### src/rtl/half_adder_behav_pkg.sv
// Shared constants for the half-adder slice: default lane/counter widths and
// the single-lane truth table that benches can iterate over.
package half_adder_behav_pkg;

  localparam int unsigned DEFAULT_WIDTH = 1;
  localparam int unsigned DEFAULT_CNT_W = 16;
  localparam int unsigned LANE_TT_ROWS  = 4;

  // One row of the per-lane truth table: inputs followed by expected outputs.
  typedef struct packed {
    logic a;
    logic b;
    logic sum;
    logic cout;
  } lane_tt_t;

  localparam lane_tt_t LANE_TT [LANE_TT_ROWS] = '{
    '{a: 1'b0, b: 1'b0, sum: 1'b0, cout: 1'b0},
    '{a: 1'b0, b: 1'b1, sum: 1'b1, cout: 1'b0},
    '{a: 1'b1, b: 1'b0, sum: 1'b1, cout: 1'b0},
    '{a: 1'b1, b: 1'b1, sum: 1'b0, cout: 1'b1}
  };

endpackage : half_adder_behav_pkg

### src/rtl/half_adder_cell.sv
// Single-lane combinational half adder.
// Ports:
//   a, b  : 1-bit addends
//   sum   : a XOR b
//   cout  : a AND b
module half_adder_cell (
  input  logic a,
  input  logic b,
  output logic sum,
  output logic cout
);

  assign sum  = a ^ b;
  assign cout = a & b;

endmodule : half_adder_cell

### src/rtl/half_adder_behav.sv
// WIDTH independent half-adder lanes with combinational outputs, a registered
// copy of those outputs, and a saturating count of cycles that saw any carry.
// Ports:
//   clk        : rising-edge clock for registered outputs and counter
//   rst        : asynchronous active-high reset (clears registers only)
//   a, b       : WIDTH-bit addends, one bit per lane
//   sum, cout  : combinational per-lane sum/carry (independent of clk/rst)
//   sum_q      : sum registered on clk
//   cout_q     : cout registered on clk
//   carry_cnt  : number of edges on which any cout lane was 1, saturating
module half_adder_behav
  import half_adder_behav_pkg::*;
#(
  parameter int unsigned WIDTH = DEFAULT_WIDTH,
  parameter int unsigned CNT_W = DEFAULT_CNT_W
) (
  input  logic             clk,
  input  logic             rst,
  input  logic [WIDTH-1:0] a,
  input  logic [WIDTH-1:0] b,
  output logic [WIDTH-1:0] sum,
  output logic [WIDTH-1:0] cout,
  output logic [WIDTH-1:0] sum_q,
  output logic [WIDTH-1:0] cout_q,
  output logic [CNT_W-1:0] carry_cnt
);

  localparam logic [CNT_W-1:0] CNT_MAX = '1;

  logic [WIDTH-1:0] sum_d;
  logic [WIDTH-1:0] cout_d;
  logic [CNT_W-1:0] cnt_d;
  logic [CNT_W-1:0] cnt_q;
  logic             any_carry;

  // One independent cell per lane; no carry chaining between lanes.
  for (genvar i = 0; i < int'(WIDTH); i++) begin : g_lane
    half_adder_cell u_cell (
      .a    (a[i]),
      .b    (b[i]),
      .sum  (sum[i]),
      .cout (cout[i])
    );
  end

  // Next-state: capture lane outputs, bump counter unless already saturated.
  always_comb begin
    sum_d     = sum;
    cout_d    = cout;
    cnt_d     = cnt_q;
    any_carry = |cout;
    if (any_carry && (cnt_q != CNT_MAX)) begin
      cnt_d = cnt_q + CNT_W'(1);
    end
  end

  // Output registers and carry counter.
  always_ff @(posedge clk or posedge rst) begin
    if (rst) begin
      sum_q  <= '0;
      cout_q <= '0;
      cnt_q  <= '0;
    end else begin
      sum_q  <= sum_d;
      cout_q <= cout_d;
      cnt_q  <= cnt_d;
    end
  end

  assign carry_cnt = cnt_q;

endmodule : half_adder_behav

### config.mk
export PLATFORM = asap7
export DESIGN_NAME = half_adder_behav
export DESIGN_NICKNAME = d
export VERILOG_FILES = /design/src/rtl/half_adder_behav_pkg.sv /design/src/rtl/half_adder_cell.sv /design/src/rtl/half_adder_behav.sv
export SDC_FILE = /design/constraint.sdc
export NUM_CORES = 1
export LEC_CHECK = 0
export ABC_CLOCK_PERIOD_IN_PS = 200
export BUFFER_PORTS_ARGS = -buffer_cell BUFx2_ASAP7_75t_R
export CORE_MARGIN = 1
export CORE_UTILIZATION = 40
export CORNER = BC
export CTS_BUF_LIST = BUFx2_ASAP7_75t_R
export DETAILED_ROUTE_END_ITERATION = 12
export GPL_TIMING_DRIVEN = 1
export PLACE_DENSITY = 0.66
export SETUP_SLACK_MARGIN = 50.0
export SLEW_MARGIN = 10
export SYNTH_ARGS = -nofsm -noshare
export SYNTH_HDL_FRONTEND = slang
export SYNTH_HIERARCHICAL = 1
export SYNTH_MINIMUM_KEEP_SIZE = 0
export SYNTH_SLANG_ARGS = --single-unit
export TNS_END_PERCENT = 20
### constraint.sdc
# times in ps, capacitances in fF
create_clock -name clk -period 200 [get_ports clk]
set_clock_uncertainty 20 [all_clocks]
set_input_delay 20 -clock clk [delete_from_list [all_inputs] [get_ports clk]]
set_output_delay 20 -clock clk [all_outputs]
set_load 1 [all_outputs]
### asap7_excerpts/config.mk
# Some lines of asap7/config.mk
# The design's config.mk overrides what is set with ?=.
export DONT_USE_CELLS          = *x1p*_ASAP7* *xp*_ASAP7*
export DONT_USE_CELLS          += SDF* ICG*
export IO_PLACER_H             ?= M4
export IO_PLACER_V             ?= M5
export MIN_ROUTING_LAYER       ?= M2
export MIN_CLK_ROUTING_LAYER   ?= M4
export MAX_ROUTING_LAYER       ?= M7
### asap7_excerpts/tech.lef
# Some lines of asap7/lef/asap7_tech_1x_201209.lef
LAYER M1
  TYPE ROUTING ;
  DIRECTION VERTICAL ;
  PITCH 0.036 ;
  WIDTH 0.018 ;
END M1
LAYER M2
  TYPE ROUTING ;
  DIRECTION HORIZONTAL ;
  WIDTH 0.018 ;
  PITCH 0.045 0.036 ;
END M2
LAYER M3
  TYPE ROUTING ;
  DIRECTION VERTICAL ;
  PITCH 0.036 ;
  WIDTH 0.018 ;
END M3
LAYER M4
  TYPE ROUTING ;
  DIRECTION HORIZONTAL ;
  PITCH 0.048 ;
  WIDTH 0.024 ;
END M4
LAYER M5
  TYPE ROUTING ;
  DIRECTION VERTICAL ;
  PITCH 0.048 ;
  WIDTH 0.024 ;
END M5
LAYER M6
  TYPE ROUTING ;
  DIRECTION HORIZONTAL ;
  PITCH 0.064 ;
  WIDTH 0.032 ;
END M6
LAYER M7
  TYPE ROUTING ;
  DIRECTION VERTICAL ;
  PITCH 0.064 ;
  WIDTH 0.032 ;
  TYPE ROUTING ;
  DIRECTION VERTICAL ;
END M7
# Some lines of asap7/lef/asap7sc7p5t_28_R_1x_220121a.lef
SITE asap7sc7p5t
  CLASS CORE ;
  SIZE 0.054 BY 0.270 ;
END asap7sc7p5t
### asap7_excerpts/setRC.tcl
# Some lines of asap7/setRC.tcl
# kohm/um and fF/um, for estimates until the routed wires are extracted.
set_layer_rc -layer M2 -resistance 4.62311E-02 -capacitance 1.84542E-01
set_layer_rc -layer M3 -resistance 3.63251E-02 -capacitance 1.53955E-01
set_layer_rc -layer M4 -resistance 2.03083E-02 -capacitance 1.89434E-01
set_layer_rc -layer M5 -resistance 1.93005E-02 -capacitance 1.71593E-01
set_layer_rc -layer M6 -resistance 1.18619E-02 -capacitance 1.76146E-01
set_layer_rc -layer M7 -resistance 1.25311E-02 -capacitance 1.47030E-01
set_wire_rc -signal -resistance 3.23151E-02 -capacitance 1.73323E-01
set_wire_rc -clock -resistance 5.13971E-02 -capacitance 1.44549E-01
### asap7_excerpts/cells.lib
/* Excerpt of the cell library that the flow read, with its values unchanged. Cells: for some kinds
   of gate, the type with the most total area after synthesis (run 1). Some cells of the worst setup
   path after synthesis (run 1) are included. Delay tables are given for some arcs of that path, cut
   to the rows and columns near its slews and loads. All files have the units and conditions of the
   first. Other cells, attributes and tables are omitted. */
/* asap7/lib/NLDM/asap7sc7p5t_INVBUF_RVT_FF_nldm_220122.lib.gz */
library (asap7sc7p5t_INVBUF_RVT_FF_nldm_211120) {
  delay_model : table_lookup;
  capacitive_load_unit (1,ff);
  leakage_power_unit : "1pW";
  time_unit : "1ps";
  voltage_unit : "1V";
  nom_temperature : 0;
  nom_voltage : 0.77;
  operating_conditions (PVT_0P77V_0C) {
    process : 1;
    temperature : 0;
    voltage : 0.77;
  }
  lu_table_template (delay_template_7x7_x1) {
    variable_1 : input_net_transition;
    variable_2 : total_output_net_capacitance;
  }
  cell (BUFx6f_ASAP7_75t_R) {
    area : 0.1458;
    pin (Y) {
      direction : output;
      function : "A";
      timing () {
        related_pin : "A";
        timing_sense : positive_unate;
        timing_type : combinational;
        cell_fall (delay_template_7x7_x1) {
          index_1 ("10, 20, 40");
          index_2 ("5.76, 11.52");
          values ( \
            "14.9841, 17.745", \
            "18.0847, 20.795", \
            "22.59, 25.426" \
          );
        }
      }
    }
    pin (A) {
      direction : input;
      capacitance : 1.33316;
    }
  }
  cell (INVx1_ASAP7_75t_R) {
    area : 0.04374;
    leakage_power () {
      value : 32.6162;
    }
    pin (Y) {
      direction : output;
      function : "!A";
    }
    pin (A) {
      direction : input;
      capacitance : 0.683716;
    }
  }
}
/* asap7/lib/NLDM/asap7sc7p5t_SIMPLE_RVT_FF_nldm_211120.lib.gz */
library (asap7sc7p5t_SIMPLE_RVT_FF_nldm_250407) {
  lu_table_template (delay_template_7x7) {
    variable_1 : input_net_transition;
    variable_2 : total_output_net_capacitance;
  }
  cell (OR5x1_ASAP7_75t_R) {
    area : 0.11664;
    cell_leakage_power : 60.5018;
    leakage_power () {
      value : 60.5018;
    }
    pin (Y) {
      direction : output;
      function : "(A) + (B) + (C) + (D) + (E)";
      timing () {
        related_pin : "E";
        timing_sense : positive_unate;
        timing_type : combinational;
        cell_fall (delay_template_7x7) {
          index_1 ("5, 10");
          index_2 ("0.72, 1.44, 2.88");
          values ( \
            "31.5083, 34.6834, 39.835", \
            "32.3439, 35.5111, 40.6736" \
          );
        }
      }
    }
    pin (A) {
      direction : input;
      capacitance : 0.56734;
    }
    pin (B) {
      direction : input;
      capacitance : 0.522478;
    }
    pin (C) {
      direction : input;
      capacitance : 0.520474;
    }
    pin (D) {
      direction : input;
      capacitance : 0.52088;
    }
    pin (E) {
      direction : input;
      capacitance : 0.561649;
    }
  }
  cell (XNOR2x1_ASAP7_75t_R) {
    area : 0.17496;
    cell_leakage_power : 147.466;
    leakage_power () {
      value : 147.466;
    }
    pin (Y) {
      direction : output;
      function : "(A * B) + (!A * !B)";
      timing () {
        related_pin : "B";
        timing_sense : non_unate;
        timing_type : combinational;
        cell_rise (delay_template_7x7) {
          index_1 ("10, 20");
          index_2 ("0.72, 1.44");
          values ( \
            "8.69749, 10.626", \
            "10.4827, 12.7339" \
          );
        }
      }
    }
    pin (A) {
      direction : input;
      capacitance : 1.68122;
    }
    pin (B) {
      direction : input;
      capacitance : 1.69924;
    }
  }
}
/* asap7/lib/NLDM/asap7sc7p5t_SEQ_RVT_FF_nldm_220123.lib */
library (asap7sc7p5t_SEQ_RVT_FF_nldm_220123) {
  lu_table_template (delay_template_7x7) {
    variable_1 : input_net_transition;
    variable_2 : total_output_net_capacitance;
  }
  cell (DFFASRHQNx1_ASAP7_75t_R) {
    area : 0.37908;
    leakage_power () {
      value : 190.671;
    }
    pin (QN) {
      direction : output;
      function : "IQN";
      timing () {
        related_pin : "CLK";
        timing_sense : non_unate;
        timing_type : rising_edge;
        cell_fall (delay_template_7x7) {
          index_1 ("5, 10");
          index_2 ("2.88, 5.76");
          values ( \
            "46.7566, 56.3899", \
            "48.2945, 57.9249" \
          );
        }
      }
    }
    pin (CLK) {
      direction : input;
      capacitance : 0.503152;
    }
    pin (D) {
      direction : input;
      capacitance : 0.623429;
    }
    pin (RESETN) {
      direction : input;
      capacitance : 0.802909;
    }
    pin (SETN) {
      direction : input;
      capacitance : 1.16446;
    }
    ff (IQN,IQNN) {
      clear : "!SETN";
      clocked_on : "CLK";
      next_state : "!D";
      preset : "!RESETN";
    }
  }
}
The excerpt's cells in the synthesized netlist (run 1)
Instances and area: DFFASRHQNx1 (number 18, area 6.823 sq um); XNOR2x1 (number 7, area 1.225 sq um); INVx1 (number 22, area 0.962 sq um); OR5x1 (number 4, area 0.467 sq um); BUFx6f (number 1, area 0.146 sq um); types not in the excerpt (19) (number 34, area 3.820 sq um); all cells (number 86, area 13.443 sq um).

Slew, load and delay along the worst setup path after synthesis (run 1)
No wires, ideal clock.

Path type: register to register. Clock arrival at the launching flip-flop: 0.0 ps.

Arc by arc: DFFASRHQNx1 (arc CLK -> QN, edges rise -> fall, input transition 0.0 ps, output load 4.30 fF, arc delay 50.0 ps); OR5x1 (arc B -> Y, edges fall -> fall, input transition 33.6 ps, output load 2.54 fF, arc delay 40.5 ps); OR3x1 (arc C -> Y, edges fall -> fall, input transition 21.2 ps, output load 1.33 fF, arc delay 24.7 ps); BUFx6f (arc A -> Y, edges fall -> fall, input transition 11.8 ps, output load 6.50 fF, arc delay 15.9 ps); OR5x1 (arc E -> Y, edges fall -> fall, input transition 9.0 ps, output load 1.70 fF, arc delay 36.3 ps); XNOR2x1 (arc B -> Y, edges fall -> rise, input transition 16.8 ps, output load 0.62 fF, arc delay 9.6 ps).

Data arrival time: 177.0 ps. Data required time: 164.8 ps. Slack: -12.2 ps.

==> impl.org, run 1 <==
** Run status
- The flow ran to the end, but the final reports show violations.
- Failing checks :: negative setup slack

** Synth
- Summing every instance area after synthesis gives 13.4 µm².
- By area the synthesized netlist is led by DFFASRHQNx1_ASAP7_75t_R (51%), XNOR2x1_ASAP7_75t_R (9.1%), INVx1_ASAP7_75t_R (7.2%).
- Fraction of the mapped netlist area in simple logic gates :: 20.6%
- Of all cell types, the one taking the most synthesized area is DFFASRHQNx1_ASAP7_75t_R.
- Of the total synthesized cell area, the portion taken by XOR and XNOR cells is 14.0%.
- Synthesis instantiated 24 different standard cells from the library.
- Yosys warning count :: 33
- By area, the combinational part of the netlist is dominated by simple AND/OR/NAND/NOR gates.
- Count of state elements after synthesis :: 18
- After Yosys synthesis, full adders, half adders and majority gates account for 0% of the synthesized area.
- Async S/R FF share, synth :: 100%
- The synthesized netlist devotes 6.07% of its cell area to compound gates.
- Syn Area/Cell :: 0.156 µm²
- Summing the sequential cell areas from Yosys gives 50.8% of the chip area.
- After synthesis, the most frequently instantiated cells are INVx1_ASAP7_75t_R (22), DFFASRHQNx1_ASAP7_75t_R (18), XNOR2x1_ASAP7_75t_R (7).
- Synthesized instance count :: 86
- Area fraction of the dominant cell type after synthesis :: 50.8%
- Most common flop cell mapped by yosys :: DFFASRHQNx1_ASAP7_75t_R
- Most common cell in the synthesized netlist :: INVx1_ASAP7_75t_R

** Setup path
- The number of buffers and inverters on the critical path is 0.
- Data arrives at the worst endpoint at 203 ps.
- Cell family with the largest share of critical-path delay :: simple AND/OR/NAND/NOR gates
- Reg2reg path depth :: 4
- STA classifies the critical path endpoint as a flop.
- The most critical setup path has its endpoint at carry_cnt[0].
- Among all stages on the critical path, the largest delay is contributed by DFFASRHQNx1_ASAP7_75t_R.
- Of all nets on the critical path, the largest fanout is 4.
- The largest single stage delay on the critical path is 46 ps.
- STA classifies the critical path startpoint as a flop.
- Cell-by-cell listing of the critical path :: OR5x1, OR5x1, AND2x4, XNOR2x2
- The worst register-to-register path ends at carry_cnt[0].
- The critical path is of the flop to flop type.
- Levels on crit path :: 4
- In this run the critical register-to-register path is launched from carry_cnt[4].
- Setup crit start :: carry_cnt[4]
- The cell that appears most often on the critical path is OR5x1_ASAP7_75t_R.
- STA puts the critical path data required time at 202 ps.
- The setup check on the worst reg-to-reg path leaves a slack of -0.9 ps.

** Route
- First-pass iteration count of the detailed router :: 2
- In the routed layout, each cell is associated on average with a via count of 5.03.
- DR vias :: 1005
- Amount of wire on M4 after detailed routing :: 16 µm
- For this run, design rule violations remaining after detail routing come to 0.
- M3 WL post-DR :: 128 µm
- Dividing the detail-routed wire length by the instance count gives 1.28 µm.
- After detailed routing, the total wire length is 255 µm.
- M2 wire length :: 91 µm
- Number of antenna-violating nets in the routed design :: 0
- Iteration-0 DRC Markers :: 13

** Placed design
- DPL Wire Length :: 192 µm
- At the end of routability-driven placement, the weighted congestion stood at 0.475.
- Setup slack after placement :: -5.62 ps
- Post-Place Cells :: 183
- Cell area after placement :: 18.3 µm²
- Count of input and output buffers :: 23

** Timing
- For the pin with the worst max-slew slack, the measured transition is 110 ps.
- Fin crit period :: 201 ps
- Total setup violations reported at the end of the flow :: 1
- Setup repair after global routing could not meet its margin everywhere.
- Headroom to the max-slew limit came out at 65.7%.
- Number of pins with negative max-slew slack in the final report :: 0
- Maximum clock frequency :: 4980 MHz
- Minimum setup slack in the final design :: -0.904 ps
- Number of hold-slack violations in the final timing report :: 0
- Fin crit share :: 100%
- Post-route worst hold slack :: 1.62 ps

** Floorplan
- Initial cell density of the core :: 41.4%
- Core Rows :: 21
- Measured along the x axis, the die boundary spans 7.80 µm.
- 24 I/O pins were placed.
- The die is 7.80 µm tall.
- The die covers 60.8 µm².
- After floorplanning, the core was sized to cover 32.5 µm².

** Power
- The internal power of the cells totals 0.385 mW.
- Net switching is 34.1% of the power.
- The analysis attributes to net switching a power of 0.199 mW.
- For this design the ratio of total power to cell area is 28500 nW/µm².
- Of the total power, combinational logic draws 55.2%.
- Leakage power total :: 11.5 nW
- Clk network pwr share :: 10.3%
- The share of total power dissipated in sequential elements is 34.5%.
- Across the VDD grid, the largest voltage drop is 14300 µV.

** Finish
- End-of-flow core utilization :: 63.1%
- The count of cells in the finished layout, fillers not included, comes to 200.
- Register Area :: 6.82 µm²
- In the final design database the tool counted 164 nets.
- Fill cells in the final layout number 176.
- Multi-input gate area :: 5.64 µm²
- Post-layout instance area :: 20.5 µm²
- Compared with the post-synthesis result, the final layout area differs by 52.4%.
- Ratio of cells with drive above 1 in the final layout :: 54.4%
- N_diodes :: 0

** CTS
- In this run, CTS created clock tree buffers numbering 3.
- At the later pin of the worst-skew pair, clock insertion delay measures 32 ps.
- After clock tree synthesis, the clock-pin slew on the worst setup and hold paths is 21 ps.
- The longest clock path from root to sink contains 2 buffers.
- The tree built by TritonCTS fans out to 18 sinks.
- The root buffer cell chosen for the clock tree is BUFx2_ASAP7_75t_R.
- H-tree depth :: 1
- TritonCTS built the clock tree.

** Global route
- Global routing finished with a remaining overflow of 0.
- Overall Global Routing Usage :: 5.52%
- The number of global-route vias before repair is 971.
- Entering global routing, the biggest net connects 19 pins.
- First-pass GRT wire length :: 421 µm

** Min path
- The worst hold path belongs to the class primary input to asynchronous set/reset pin.

** Flow run
- Max cap viols :: 0
-- power groups by stage --
stage / sequential [mW] / clock [mW] / combinational (mW)
detailed placement: 0.204 / 0 / 0.243
finish: 0.202 / 0.0603 / 0.323
floorplan: 0.224 / 0 / 0.113
global route: 0.203 / 0.0652 / 0.337
CTS: 0.202 / 0.0619 / 0.276
global placement: 0.203 / 0 / 0.240
-- routing by layer --
layer	vias to the layer above	GRT usage (%)	share of wire, %
M7	-	0	0
M4	20	1.61	6.3
M1	389	-	-
M6	0	0	0
M2	549	11.4	36
M3	47	11.2	50
M5	0	2.98	7.5
-- stage by stage --
| stage | total power [mW] | TNS [ps] |
|---|---|---|
| after global routing | 0.606 | -9.59 |
| after global placement | 0.444 | -23.4 |
| after CTS | 0.540 | -1.41 |
| after detailed placement | 0.447 | -33.1 |
| after floorplan | 0.337 | -90.1 |
| final | 0.585 | -0.904 |
-- layout by cell type (no fill, tap or decap), types with 3 or more instances in the layout --
| cell type | instances |
|---|---|
| BUFx3_ASAP7_75t_R | 34 |
| DFFASRHQNx1_ASAP7_75t_R | 18 |
| TIEHIx1_ASAP7_75t_R | 18 |
| BUFx2_ASAP7_75t_R | 17 |
| INVx1_ASAP7_75t_R | 9 |
| INVx2_ASAP7_75t_R | 7 |
| XNOR2x1_ASAP7_75t_R | 7 |
| INVx3_ASAP7_75t_R | 6 |
| OR5x1_ASAP7_75t_R | 4 |
| OR4x2_ASAP7_75t_R | 3 |
| NOR2x1_ASAP7_75t_R | 3 |
| XNOR2x2_ASAP7_75t_R | 3 |
| BUFx6f_ASAP7_75t_R | 3 |
-- kinds of logic (layout without fill, tap and decap cells) --
logic type,Yosys count,in the layout
XOR/XNOR,11,11
AND/OR/NAND/NOR,26,27
AO/OA/AOI/OAI,7,7
other,1,18
buffers and inverters,23,77
flip-flops,18,18
-- repair_timing --
item,in CTS,in global routing
gates resized for setup,30,14
setup endpoints to repair,29,32
pin swaps,16,15
cloned,1,0
setup buffers,1,6
hold buffers,6,0
endpoints found under the hold margin,20,0
-- worst min-delay path by stage --
stage,slack (ps),end,cells past startpoint
after floorplan,-2,sum_q,1
after global placement,11,sum_q,2
after detailed placement,12,sum_q,2
after CTS,2,sum_q,3
after global routing,4,cout_q,4
final,2,sum_q,3
-- final cells by class --
class | instances | area share (%)
Multi-Input combinational cell | 45 | 27.5
Tie cell | 18 | 3.84
Clock buffer | 3 | 1.07
Sequential cell | 18 | 33.3
Timing Repair Buffer | 52 | 22.2
Tap cell | 42 | 5.98
Inverter | 22 | 6.05
-- worst register-to-register path, stage delays in order (launching register included) --
cell and delay, ps:
DFFASRHQNx1_ASAP7_75t_R 46, OR5x1_ASAP7_75t_R 42, OR5x1_ASAP7_75t_R 42, AND2x4_ASAP7_75t_R 20, XNOR2x2_ASAP7_75t_R 21
-- registers in the layout, summed over array words and instances, names as in the netlist --
register and count:
cout_q 1, carry_cnt 16, sum_q 1
Power figures use the tool's default switching activity.
==> run 2, diff against run 1 <==
Settings changed: CORE_UTILIZATION 40 to 45, PLACE_DENSITY 0.66 to 0.82, SYNTH_HIERARCHICAL 1 to not set, SYNTH_MINIMUM_KEEP_SIZE 0 to not set.
==> impl.org, run 2 <==
** Placed design
- The half-perimeter wire length after placement came to 204 µm (+6.1%).
- The cell total after placement was 187 (+2.2%).
- Cell area after placement :: 18.8 µm² (+2.6%)
- The worst setup slack after placement came to -4.00 ps (+1.62 ps).
- The count of buffers inserted at the top-level ports came to 23 (unchanged).
- Final Wtd Congestion :: 0.492 (+3.5%)

** Finish
- The final non-filler cell area is 20.7 µm² (+1.1%).
- The final standard cell count with taps included and fillers excluded was 201 (+0.50%).
- Ratio of cells with drive above 1 in the final layout :: 58.4% (+4.0 points)
- The top cell types in the final layout, fill and taps aside, are BUFx3_ASAP7_75t_R (39), DFFASRHQNx1_ASAP7_75t_R (18), TIEHIx1_ASAP7_75t_R (18).
- The fill cell instance count of the final layout was 159 (-9.7%).
- Number of flip-flops under the largest register name :: 16 (unchanged)
- Most common cell after layout, fill and taps aside :: BUFx3_ASAP7_75t_R
- The number of antenna cells inserted was 0 (unchanged).
- End-of-flow core utilization :: 70.3% (+7.2 points)
- Count of nets after finishing :: 166 (+1.2%)
- The area growth from synthesis to layout is 51.0%.

** Setup path
- Reg2reg path depth :: 4 (unchanged)
- Critical Path Start Type :: flop
- The worst setup path is captured at a flop.
- Setup crit start :: carry_cnt[2]
- Crit path to :: carry_cnt[13]
- The worst setup path is of the flop to flop kind.
- The worst register-to-register path begins at carry_cnt[2].
- Critical Path RT :: 201 ps (about the same)
- Arrival time reported for the critical path endpoint :: 202 ps (about the same)
- The reg-to-reg setup timing slack came to -1 ps (about the same).
- In this run the critical register-to-register path is captured at carry_cnt[13].
- The maximum fanout along the worst path was 4 (unchanged).

** Route
- Amount of wire on M4 after detailed routing :: 33 µm (+110%)
- Iteration-0 DRC Markers :: 15 (+2)
- First-pass iteration count of the detailed router :: 2 (unchanged)
- The wire length per cell after detailed routing was 1.40 µm (+10%).
- The wire length on M3 is 151 µm (+18%).
- The final wirelength is 282 µm (+11%).
- The detailed-route via count was 1043 (+3.8%).
- DRC violations left :: 0 (unchanged)
- M2 wire length :: 83 µm (-8.8%)
- The number of routed nets with antenna violations is 0 (unchanged).
- Routed vias/inst :: 5.19 (+3.3%)

** Synth
- The total of warnings raised by yosys came to 1 (-97%).
- The area share of the largest cell type after synthesis is 49.7% (-1.0 points).
- Library cell with the largest summed area after synthesis :: DFFASRHQNx1_ASAP7_75t_R
- Synthesized instance count :: 89 (+3.5%)
- The post-synthesis register bit count came to 18 (unchanged).
- Async S/R FF share, synth :: 100% (unchanged)
- By instance count, the leading cell after synthesis is INVx1_ASAP7_75t_R.
- The number of unique standard cell types used by synthesis came to 23 (-4.2%).
- The summed instance area of the synthesized netlist is 13.7 µm² (+2.1%).
- Among all flip-flop cells after synthesis, the most frequent one is DFFASRHQNx1_ASAP7_75t_R.
- Area contributors post-synth :: DFFASRHQNx1_ASAP7_75t_R (50%), XNOR2x1_ASAP7_75t_R (10%), INVx1_ASAP7_75t_R (6.4%)
- Sequential share of the synthesized area :: 49.7% (-1.0 points)
- Syn Area/Cell :: 0.154 µm² (-1.4%)
- The commonest cells after synthesis are INVx1_ASAP7_75t_R (20), DFFASRHQNx1_ASAP7_75t_R (18), NOR2x1_ASAP7_75t_R (8), XNOR2x1_ASAP7_75t_R (8), AND4x2_ASAP7_75t_R (4).

** Timing
- Fin crit share :: 101% (+0.10 points)
- Total setup violations reported at the end of the flow :: 3 (+2)
- Setup repair after global routing could not meet its margin everywhere.
- The worst hold-check slack was 1.54 ps (-0.0801 ps).
- The final setup slack of the worst path is -1.11 ps (-0.208 ps).
- Final sum of negative setup slack :: -2.37 ps (-1.46 ps)
- The final hold violation count was 0 (unchanged).
- The achievable frequency is 4970 MHz (-0.10%).
- The pin slew with the least headroom to its limit came to 110 ps (-0.150 ps).
- The worst slew margin relative to its limit is 65.8% (about the same).
- Number of pins with negative max-slew slack in the final report :: 0 (unchanged)
- Fin crit period :: 201 ps (+0.208 ps)

** Global route
- Pin count of the biggest net entering global routing :: 19 (unchanged)
- Overall Global Routing Usage :: 6.28% (+0.76 points)
- Overflow left after global routing :: 0 (unchanged)
- Vias in the first global route :: 1073 (+11%)
- The global-route wire length before repair came to 453 µm (+7.6%).

** Floorplan
- The area of the die is 56.6 µm² (-7.0%).
- Die outline width :: 7.52 µm (-3.5%)
- Area of the core region :: 29.5 µm² (-9.3%)
- The number of standard-cell rows in the floorplan was 20 (-4.8%).
- Total I/O pin count :: 24 (unchanged)
- Initial cell density of the core :: 46.6% (+5.2 points)
- Die height :: 7.52 µm (-3.5%)

** CTS
- Clock latency at the later pin of the worst-skew pair :: 34 ps (+2 ps)
- Inserted Clock Buffers :: 3 (unchanged)
- The number of clock sinks seen by CTS came to 18 (unchanged).
- CTS placed an instance of BUFx2_ASAP7_75t_R at the clock tree root.
- H-tree depth :: 1 (unchanged)
- CTS clk-pin slew, worst paths :: 24 ps (+3 ps)
- The maximum number of buffers from clock root to sink is 2 (unchanged).
- TritonCTS built the clock tree.

** Power
- The worst IR drop on VDD is 16800 µV (+17%).
- Total design power :: 0.801 mW (+37%)
- Power Dens Cells :: 38700 nW/µm² (+35%)
- The static leakage came to 12.3 nW (+7.3%).

** Min path
- Kind of path behind the tightest hold check :: primary input to asynchronous set/reset pin

** Run status
- The flow ran to the end, but the final reports show violations.
- Failing checks :: negative setup slack

** Flow run
- The number of maximum-capacitance violations came to 0 (unchanged).
## run 2: cell types whose count changed after synthesis, sizes merged
cell,previous run,this run
XNOR2,10,11
OR3,4,1
AND3,1,5
AND2,3,1
OR5,4,2
AOI22,2,0
NOR2,3,8
INV,22,21
OR4,5,4
AO21,1,0
AND4,0,4
AOI21,1,2
## run 2: kinds of logic after synthesis
group / after synthesis / synth area share (%)
flops: 18 / 49.7
other cells: 1 / 0.319
buf+inv: 22 / 7.86
xor+xnor: 12 / 14.9
compound gates: 5 / 4.04
simple gates: 31 / 23.2
## run 2: layout make-up
| type | instances | area (µm²) | share of cell area [%] |
|---|---|---|---|
| clock buffer | 3 | 0.219 | 1.06 |
| timing repair buffer | 51 | 4.29 | 20.7 |
| tap | 40 | 1.17 | 5.63 |
| sequential | 18 | 6.82 | 32.9 |
| tie | 18 | 0.787 | 3.80 |
| clock inverter | 1 | 0.0583 | 0.281 |
| multi-input combinational | 49 | 6.18 | 29.8 |
| inverter | 21 | 1.20 | 5.77 |
## run 2: worst min path at each step
stage / startpoint / endpoint / slack (ps) / depth (start not counted)
floorplan: a / sum_q / 8 / 1
global placement: b / sum_q / 21 / 2
detailed placement: b / sum_q / 22 / 2
CTS: rst / carry_cnt[10] / 0.7 / 3
global route: a / carry_cnt[1] / 2 / 4
finish: rst / carry_cnt[3] / 2 / 3
## run 2: metal layers
layer | track usage [%] | up-vias | share of wire, %
M1 | - | 393 | -
M2 | 11.7 | 559 | 29
M3 | 13.7 | 73 | 54
M4 | 2.37 | 18 | 12
M5 | 2.94 | 0 | 4.6
M6 | 0 | 0 | 0
M7 | 0 | - | 0
## run 2: what timing repair did
| action | 4_1_cts | 5_1_grt |
|---|---|---|
| cloned | 1 | 0 |
| pin swaps | 8 | 6 |
| resized for setup | 36 | 2 |
| setup buffers | 3 | 1 |
| setup endpoints to repair | 32 | 33 |
| hold buffers | 5 | 0 |
| endpoints found under the hold margin | 20 | 0 |
## run 2: power by group
group	total (mW)	internal, mW	switching (mW)
clock network	0.0662	0.0221	0.0441
logic	0.488	0.266	0.222
registers	0.247	0.216	0.0311
## run 2: worst max-delay path, cell delays in order, from the launching register on
cell and delay, ps:
DFFASRHQNx1_ASAP7_75t_R 45, OR5x1_ASAP7_75t_R 43, OR3x1_ASAP7_75t_R 26, OR4x1_ASAP7_75t_R 31, XNOR2x2_ASAP7_75t_R 23
==> run 3, diff against run 2 <==
Settings changed: CORE_ASPECT_RATIO set to 1.4.
==> impl.org, run 3 (synthesis results as in run 2) <==
** Run status
- Result of the run :: completed

** Power
- The power density normalized to cell area came to 38800 nW/µm² (+0.33%).
- The part of the total power dissipated in the clock network is 8.1% (-0.2 points).
- Relative contribution of sequential cells to total power :: 30.4% (-0.4 points)
- The static leakage is 12.4 nW (+0.51%).
- The combinational group share of total power was 61.5% (+0.6 points).
- Net switching share of the total power :: 36.9% (-0.14 points)
- Internal power :: 0.512 mW (+1.6%)
- P_sw :: 0.300 mW (+0.92%)
- The worst IR drop on VDD came to 18000 µV (+7.1%).

** Timing
- Final sum of negative setup slack :: 0 ps (+2.37 ps)
- The number of setup violations in the final report was 0 (-3).
- The worst slew margin relative to its limit was 66.2% (+0.48 points).
- The post-route minimum period is 200 ps (-1.17 ps).
- Maximum clock frequency :: 5000 MHz (+0.59%)
- Setup repair after global routing could not meet its margin everywhere.
- Pin slew with the least headroom to its limit :: 108 ps (-1.53 ps)
- Number of pins with negative max-slew slack in the final report :: 0 (unchanged)
- Number of hold-slack violations in the final timing report :: 0 (unchanged)
- The share of the cycle needed by the critical path after routing was 100% (-0.59 points).
- Post-route worst hold slack :: 0.205 ps (-1.34 ps)

** Floorplan
- The total core area was 28.5 µm² (-3.2%).
- The die extent in y came to 8.53 µm (+13%).
- The number of top-level pins is 24 (unchanged).
- Core Rows :: 23 (+15%)
- The area of the die is 56.9 µm² (+0.55%).
- Initial cell density of the core :: 48.1% (+1.5 points)
- Die outline width :: 6.67 µm (-11%)

** Placed design
- The routability-driven placement congestion ratio was 0.518 (+5.3%).
- The half-perimeter wire length after placement came to 206 µm (+1.0%).
- The count of buffers inserted at the top-level ports came to 23 (unchanged).

** Setup path
- Cell-by-cell listing of the critical path :: OR5x1, BUFx3, NOR3x2, AND4x2, XNOR2x2
- Critical Path RT :: 201 ps (about the same)
- The delay of the slowest cell on the worst path is 45 ps (about the same).
- Capturing element type of the critical path :: flop
- STA classifies the critical path startpoint as a flop.
- Worst path slowest cell :: DFFASRHQNx1_ASAP7_75t_R
- Arrival time reported for the critical path endpoint :: 201 ps (about the same)
- The maximum fanout along the worst path was 6 (+2).
- Type of the setup path with the least slack :: flop to flop

** Route
- First-pass iteration count of the detailed router :: 2 (unchanged)
- The DRC violations left was 0 (unchanged).
- Number of antenna-violating nets in the routed design :: 0 (unchanged)
- The detailed-route via count is 1000 (-4.1%).
- Routed length per placed instance :: 1.32 µm (-6.1%)
- The final wirelength was 270 µm (-4.3%).
- The detailed router's first-iteration violation count is 18 (+3).
- Routed vias/inst :: 4.88 (-6.0%)

** Finish
- Most common cell after layout, fill and taps aside :: BUFx3_ASAP7_75t_R
- The count of nets after finishing came to 164 (-1.2%).
- Leading cell types in the layout, fill and taps excluded :: BUFx3_ASAP7_75t_R (36), DFFASRHQNx1_ASAP7_75t_R (18), TIEHIx1_ASAP7_75t_R (18)
- Number of flip-flops under the largest register name :: 16 (unchanged)
- Ratio of cells with drive above 1 in the final layout :: 57.2% (-1.2 points)
- Area Overhead vs Synth :: 52.5%
- N_diodes :: 0 (unchanged)
- The post-layout utilization of the core came to 73.4% (+3.1 points).

** CTS
- The H-tree depth reported by CTS was 1 (unchanged).
- The clock slew at the register clock pins of the worst setup and hold paths came to 24 ps (about the same).
- CTS sink count :: 18 (unchanged)
- The latest clock arrival within the worst-skew pair came to 34 ps (about the same).
- The root buffer cell chosen for the clock tree is BUFx2_ASAP7_75t_R.
- Inserted Clock Buffers :: 3 (unchanged)
- Number of buffers on the longest clock path :: 2 (unchanged)
- CTS tree :: done

** Global route
- Pin count of the biggest net entering global routing :: 19 (unchanged)
- Vias in the first global route :: 1033 (-3.7%)
- The global-route wire length before repair was 445 µm (-1.8%).
- Overflow left after global routing :: 0 (unchanged)
- Overall Global Routing Usage :: 6.26% (-0.021 points)

** Min path
- Kind of path behind the tightest hold check :: primary input to asynchronous set/reset pin

** Flow run
- Max cap viols :: 0 (unchanged)
-- run 3: per-layer routing --
layer  part of all wire, %  track usage [%]  wire (µm)
M4                     7.4             2.05         20
M6                       0                0          0
M2                      31             10.7         84
M7                       0                0          0
M5                     4.4             2.61         12
M3                      57             14.8        153
-- run 3: power groups by stage --
stage | combinational [mW] | clock, mW | sequential, mW
after detailed placement | 0.416 | 0 | 0.251
after floorplan | 0.208 | 0 | 0.279
final | 0.499 | 0.0658 | 0.247
after global routing | 0.517 | 0.0701 | 0.249
after global placement | 0.412 | 0 | 0.250
after CTS | 0.490 | 0.0666 | 0.247
-- run 3: through the flow --
stage	cell area, µm²	power, mW	std cells	worst slack (ps)
2_1_floorplan	14.5	0.486	106	-2.66
3_3_place_gp	19.0	0.661	193	0.0844
3_5_place_dp	19.0	0.667	193	-2.72
4_1_cts	20.8	0.803	205	-1.64
5_1_grt	20.9	0.837	205	-3.38
6_report	20.9	0.812	205	0.0610
-- run 3: critical path: cells and delay by family, from the launching register on --
| family | cells | cell delay [ps] |
|---|---|---|
| and+or+nand+nor | 3 | 82 |
| DFF | 1 | 45 |
| xor gates and xnor gates | 1 | 21 |
| buffers and inverters | 1 | 19 |
-- run 3: worst paths after layout --
check | from | to | slack (ps) | cells past startpoint
max in group asynchronous | rst | carry_cnt[6] | 141 | 3
hold / removal | rst | cout_q | 0.2 | 3
hold reg to reg | carry_cnt[15] | carry_cnt[15] | 29 | 2
min in group clk | a | sum_q | 8 | 4
setup reg to reg | carry_cnt[2] | carry_cnt[14] | 0.06 | 5
setup / recovery | carry_cnt[2] | carry_cnt[14] | 0.06 | 5
-- run 3: area by class of cell --
type / count / area [µm²]
Tap cell: 46 / 1.34
Timing Repair Buffer: 49 / 4.17
Tie cell: 18 / 0.787
Clock buffer: 3 / 0.219
Sequential cell: 18 / 6.82
Multi-Input combinational cell: 49 / 6.31
Inverter: 21 / 1.21
Clock inverter: 1 / 0.0583
Fill cell: 142 / 7.58
-- run 3: what timing repair did --
item                                    4_1_cts  5_1_grt
gates resized for setup                      39        3
endpoints found under the hold margin        20        0
pin swaps                                    10        7
setup buffers                                 2        0
hold buffers                                  5        0
gates cloned                                  1        0
endpoints found under the setup margin       32       32
